[src/rtl/decoder_scan_n.sv]
// Registered N-to-2^N one-hot decoder with hold, single-cycle pulse and auto-scan modes.
// The one-hot vector is kept in a register; y is only a polarity inversion of it.
module decoder_scan_n #(
    parameter  int SEL_W      = 4,
    parameter  int DWELL_W    = 8,
    parameter  bit ACTIVE_LOW = 1'b0,
    localparam int OUT_N      = 2**SEL_W
) (
    input  logic               clk,
    input  logic               rst,
    input  logic               en,
    input  logic [1:0]         mode,
    input  logic               load,
    input  logic [SEL_W-1:0]   sel,
    input  logic [DWELL_W-1:0] dwell,
    output logic [OUT_N-1:0]   y,
    output logic [SEL_W-1:0]   idx,
    output logic               valid,
    output logic               wrap
);
    localparam logic [1:0] M_HOLD  = 2'b00;
    localparam logic [1:0] M_PULSE = 2'b01;
    localparam logic [1:0] M_SCAN  = 2'b10;
    localparam logic [1:0] M_OFF   = 2'b11;

    logic [OUT_N-1:0]   oh, oh_d;
    logic [SEL_W-1:0]   idx_d;
    logic               valid_d, wrap_d;
    logic [DWELL_W-1:0] cnt, cnt_d;
    logic [1:0]         mode_q, mode_d;

    function automatic logic [OUT_N-1:0] dec(input logic [SEL_W-1:0] s);
        dec    = '0;
        dec[s] = 1'b1;
    endfunction

    always_ff @(posedge clk) begin
        if (rst) begin
            oh     <= '0;
            idx    <= '0;
            valid  <= 1'b0;
            wrap   <= 1'b0;
            cnt    <= '0;
            mode_q <= M_OFF;
        end else begin
            oh     <= oh_d;
            idx    <= idx_d;
            valid  <= valid_d;
            wrap   <= wrap_d;
            cnt    <= cnt_d;
            mode_q <= mode_d;
        end
    end

    always_comb begin
        oh_d    = oh;
        idx_d   = idx;
        valid_d = valid;
        wrap_d  = 1'b0;
        cnt_d   = cnt;
        mode_d  = mode_q;
        if (!en) begin
            // a pulse must never stretch, even while the clock enable is low
            if (mode_q == M_PULSE) begin
                oh_d    = '0;
                valid_d = 1'b0;
            end
        end else begin
            mode_d = mode;
            case (mode)
                M_HOLD: begin
                    cnt_d = '0;
                    if (load) begin
                        oh_d    = dec(sel);
                        idx_d   = sel;
                        valid_d = 1'b1;
                    end
                end
                M_PULSE: begin
                    cnt_d = '0;
                    if (load) begin
                        oh_d    = dec(sel);
                        idx_d   = sel;
                        valid_d = 1'b1;
                    end else begin
                        oh_d    = '0;
                        valid_d = 1'b0;
                    end
                end
                M_SCAN: begin
                    valid_d = 1'b1;
                    if (load || mode != mode_q) begin
                        idx_d = load ? sel : '0;
                        cnt_d = '0;
                    end else if (cnt >= dwell) begin
                        // live dwell compare: shrinking it mid-count advances at once
                        idx_d  = idx + 1'b1;
                        cnt_d  = '0;
                        wrap_d = (idx == {SEL_W{1'b1}});
                    end else begin
                        cnt_d = cnt + 1'b1;
                    end
                    oh_d = dec(idx_d);
                end
                default: begin
                    oh_d    = '0;
                    valid_d = 1'b0;
                    cnt_d   = '0;
                end
            endcase
        end
    end

    assign y = ACTIVE_LOW ? ~oh : oh;

endmodule
[config.mk]
export PLATFORM = ihp-sg13g2
export DESIGN_NAME = decoder_scan_n
export DESIGN_NICKNAME = d
export VERILOG_FILES = /design/src/rtl/decoder_scan_n.sv
export SDC_FILE = /design/constraint.sdc
export NUM_CORES = 1
export LEC_CHECK = 0
export ABC_AREA = 1
export BUFFER_PORTS_ARGS = -buffer_cell sg13g2_buf_2
export CAP_MARGIN = 25
export CORE_MARGIN = 25
export CORE_UTILIZATION = 55
export DETAILED_ROUTE_END_ITERATION = 8
export PLACE_DENSITY_LB_ADDON = 0.25
export RECOVER_POWER = 50
export SLEW_MARGIN = 10
export SYNTH_ARGS = -nofsm -noshare
export SYNTH_HDL_FRONTEND = slang
export SYNTH_SLANG_ARGS = --single-unit
[constraint.sdc]
create_clock -name clk -period 2.9 [get_ports clk]
set_input_delay 0 -clock clk [delete_from_list [all_inputs] [get_ports clk]]
set_output_delay 0 -clock clk [all_outputs]
set_load 0.02 [all_outputs]
# == Word level (Yosys, flattened, before mapping) ==
# Cells that the tools add are included.
# word_totals
ff_bits,32
mem_count,0
rom_bits,0
wordCells,57
out_inout_bits,22
ram_bits,0
input_bits,18
latch_bits,0
# classes
n_mul,0
mux,24
add_sub_neg,2
n_div,0
magnitude_cmp,5
n_bitwise,3
eq_ne,7
n_shift,0
reduce_logical,10
# op_table
op,count
2-to-1 mux 16 bit,4
one-hot mux 16 bit (3 select lines),1
2-to-1 mux 4 bit,6
2-to-1 mux 8 bit,3
"< comparator 4 x 5 -> 1 bit, second input constant",2
"adder 8 x 1 -> 8 bit, second input constant",1
demux 1 bit (select 4 bit),2
">= comparator 4 x 1 -> 1 bit, second input constant",2
>= comparator 8 bit,1
one-hot mux 4 bit (2 select lines),1
2-to-1 mux 1 bit,6
OR reduction 5 bit,1
"adder 4 x 1 -> 4 bit, second input constant",1
"equality test 2 x 1 -> 1 bit, second input constant",2
"equality test 4 bit, second input constant",1
nonzero test 2 bit,2
"!= test 3 bit, second input constant",1
NOT 1 bit,3
one-hot mux 1 bit (3 select lines),1
AND reduction 3 bit,1
"equality test 2 bit, second input constant",1
logical AND 1 bit,2
zero test 2 bit,1
"!= test 2 x 1 -> 1 bit, second input constant",1
other kinds (4),4

# == Depth between registers and ports, before layout ==
# depth
word_depth,11
ltp_mapped,23

# == Worst setup path before layout ==
# OpenSTA, ideal clock, no wires.
# synth_path
path_kind,register to register
start,reg cnt[2]
end,reg oh[4] (netlist: y[4])
setup_ps,126
path_buffers,1
t_required_ps,2774
path_stages_with_launch,22
synth_period_minus_slack_ps,1519
arrival_time_ps,1393
setup_slack_ps,1381
cell_sequence,dfrbpq_1 > nor2_2 > nor2_1 > nand2_1 > nand2_1 > nand2_2 > nand2_2 > nand2_2 > nand2_2 > nand2_2 > nand2_2 > nand3_1 > nor2b_2 > nand3_1 > nand3_1 > nand2_2 > buf_8 > nor2b_2 > nand2_1 > nand2_1 > nand2_1 > a21oi_2
# synth_via
elab_chain_cells,11
word_cells_on_any_way,12
cone_classes,order compare (3); mux (8); reduce/logical (1)
# synth_lines
item,line_no,rtl
"start, declared",29,"logic [DWELL_W-1:0] cnt, cnt_d;"
"start signal, assigned",50,cnt <= cnt_d;
>= comparator 8 bit *,95,end else if (cnt >= dwell) begin
2-to-1 mux 4 bit *,95,
2-to-1 mux 4 bit *,92,if (load || mode != mode_q) begin
2-to-1 mux 4 bit *,70,case (mode)
2-to-1 mux 4 bit *,62,if (!en) begin
< comparator 4 x 5 -> 1 bit (not written as such) / >= comparator 4 x 1 -> 1 bit (equally long branches),34,dec[s] = 1'b1;
logical AND 1 bit (not written as such),34,
2-to-1 mux 1 bit (not written as such),34,
demux 1 bit (select 4 bit) *,34,
one-hot mux 16 bit (3 select lines) *,70,
2-to-1 mux 16 bit *,62,
"end signal, assigned",46,oh <= oh_d;
"end, declared",26,"logic [OUT_N-1:0] oh, oh_d;"
# Mark *: on every way between the ends. The rest lies on a longest branch, timed or not. The select of a mux whose other input is x is not followed.
# A chain may end at the register's enable or synchronous reset.

# == Final worst setup path ==
# layout_path
start,reg cnt[2]
end,reg oh[11] (netlist: y[11])
# Same word-level chain as after synthesis.

==> out/metrics.yaml <==
timing:
  whs_ns: 0.02138
  finalSetupViolCount: 0
  drv_slew: 0
  period_needed_ns: 1.875
  clock_skew_ns: 0.005760
  tns_ns: 0
  rsz0062_at_grt: "no"
  relSlewSlack_pct: 84.21
  post-route-period-util_pct: 64.64
  worst_slew_pin_slew_ns: 0.3960
  drv_fanout: 0
  fmax_mhz: 533.4
  finalHoldViolCount: 0
grt:
  antenna_found_initial: 0
  grt_max_degree: 9
  first_global_vias: 2031
  gr-total-overflow: 0
  grt.total_usage_pct: 6.428
  grt_pass1_wl_mm: 12.64
cts:
  cts_root_buf: "buf_4"
  clockBufferDepth: 2
  cts_buffers: 9
  cts_tree: "built"
  clkTransAtPathRegs_ns: 0.04
  cts_max_level: 3
  clk-insertion-delay-late_ns: 0.22
  cts.sinks: 32
  cts_setup_buffers: 0
hold_path:
  min_to: "mode_q[1]"
  hold_start: "mode[1]"
  hp-class: "input port to flip-flop"
  min_path_cells: 3
synth:
  syn_area_per_cell_sq_um: 13.04
  synth_comb_area_leader: "simple AND/OR/NAND/NOR gates"
  ys_seq_elements: 32
  synth_warnings: 1
  synth_xor_area_share_pct: 1.556
  syn_area_sq_um: 3730
  seq_area_frac_synth_pct: 42.02
  synthMuxAreaShare_pct: 0
  yosys.cell_types.count: 25
  synth_simple_gate_area_share_pct: 38.08
  syn_inst: 286
  synth-compound-area-share_pct: 11.62
route:
  ant_nets: 0
  vias_per_cell: 5.650
  drtIter0Drc: 104
  drc: 0
  wl_mm: 7.946
  vias: 2113
  wl_per_cell_um: 21.25
  dr.pass1.iters: 4
floorplan:
  die_x_um: 132.4
  tap_cells: 0
  die_h_um: 132.4
  coreArea_sq_um: 6477
  die_area_sq_um: 17520
  start_util_pct: 57.59
  rows: 21
  io-pin-count: 40
worst_setup_path:
  r2r_start: "cnt[2]"
  crit_arrival_ns: 1.96
  regToRegSetupSlack_ns: 1.03
  required_ns: 2.98
  r2r_end: "y[11]"
  cp_max_fo: 7
  path_class: "flip-flop to flip-flop"
  endpoint_kind: "flip-flop"
  start_kind: "flip-flop"
  reg2reg_depth: 21
placed_design:
  place_congestion: 0.5082
  io_buffers: 39
  dpl-instance-area_sq_um: 4335
  dp.cells: 362
  post-dp-hpwl_mm: 6.512
pwr:
  finalPower_w: 0.0009160
  p_leak_nw: 136.0
  max-vdd-ir-drop_v: 0.002624
  powerDensity_nw_per_um2: 204.9
layout:
  antenna_cells: 0
  fin_nets: 394
  drive_gt1_share_pct: 13.64
  area_delta_synth_final_pct: 19.84
  design_area_sq_um: 4471
  fin_cells: 374
run_status:
  outcome: "finished clean"
run:
  cap_violations: 0
final cells by class:
cell class	instances	area [sq um]
clock buffers	9	130.6
tie cells	32	232.2
multi-input cells	217	1912
repair buffers	57	468.1
fillers	370	2007
inverters	27	159.7
flip-flops and latches	32	1568
how the worst max path moves through the flow:
stage	start	end	cells past startpoint
3_3_place_gp	cnt[2]	y[8]	21
5_1_grt	cnt[2]	y[2]	21
3_5_place_dp	cnt[2]	y[1]	21
6_report	cnt[2]	y[11]	21
2_1_floorplan	cnt[2]	y[4]	21
4_1_cts	cnt[2]	y[1]	21
layer usage:
metal | GRT usage [%] | vias to the layer above | wire length, um
Metal2 | 17.39 | 935 | 4312
Metal3 | 9.275 | 71 | 3297
Metal5 | 0 | - | 30
Metal1 | - | 1105 | -
Metal4 | 0 | 2 | 305
state kept, by name (all words and copies together), names as in the netlist:
| name | count |
|---|---|
| y | 16 |
| cnt | 8 |
| valid | 1 |
| mode_q | 2 |
| wrap | 1 |
| idx | 4 |
synth_stat cells:
master,count,area [sq um]
a21oi_2,7,101.6
a22oi_1,3,32.55
inv_4,2,21.77
inv_1,24,130.6
nand3_1,24,217.7
nor3_1,8,72.58
tiehi,1,7.258
dfrbpq_1,32,1568
buf_1,7,50.80
a21oi_1,26,235.9
nor4_1,3,32.66
nor2b_1,3,27.22
nor2_1,21,152.4
nand2_1,78,566.1
nor2b_2,3,38.10
nand4_1,9,97.98
xor2_1,1,14.52
buf_8,1,23.59
nand2_2,13,141.5
buf_2,1,9.072
o21ai_1,7,63.50
inv_2,1,7.258
nor2_2,1,10.89
nand2b_1,7,63.50
xnor2_1,3,43.55
report_power, final:
part / switching, W / internal [W]
Combinational: 0.0000617 / 0.0000295
Sequential: 0.00000428 / 0.000605
Clock: 0.000102 / 0.000113
Total: 0.000168 / 0.000748
cell families after synthesis:
group           after synthesis
compound gates               43
flops                        32
simple gates                170
other cells                   1
buf+inv                      36
xor+xnor                      4
layout by cell type (no fill, tap or decap), drive strengths merged:
cell         instances
xor2                 1
dfrbpq              32
a22oi                3
tiehi               32
nor3                 8
nand2               91
a21oi               33
xnor2                3
nand3               24
nor2                22
nand2b               7
nand4                9
nor2b                6
o21ai                7
dlygate4sd3          3
buf                 63
nor4                 3
inv                 27
stage by stage:
stage	utilization (%)	setup slack, ns
finish	69.02	1.025
floorplan	-	1.381
global placement	66.92	1.174
CTS	69.69	1.033
global route	69.02	0.8083
detailed placement	66.92	1.045
worst max-delay path: stages (launching register included):
cell,delay [ns]
dfrbpq_1,0.23
nor2_2,0.06
nor2_1,0.06
nand2_1,0.05
nand2_1,0.04
nand2_2,0.05
nand2_2,0.03
nand2_2,0.04
nand2_2,0.04
nand2_2,0.05
nand2_2,0.04
nand3_1,0.16
nor2b_2,0.09
nand2_2,0.08
nand2_1,0.05
nand3_1,0.09
nand2_2,0.08
buf_1,0.16
nand3_1,0.12
nand2_1,0.06
nand2_1,0.06
a21oi_1,0.10
repair_timing:
item | in CTS | in global routing
gates resized for setup | 0 | 0
hold buffers | 3 | 0
hold endpoints to repair | 2 | 0
Note: power is estimated with default switching activity, not from simulation.
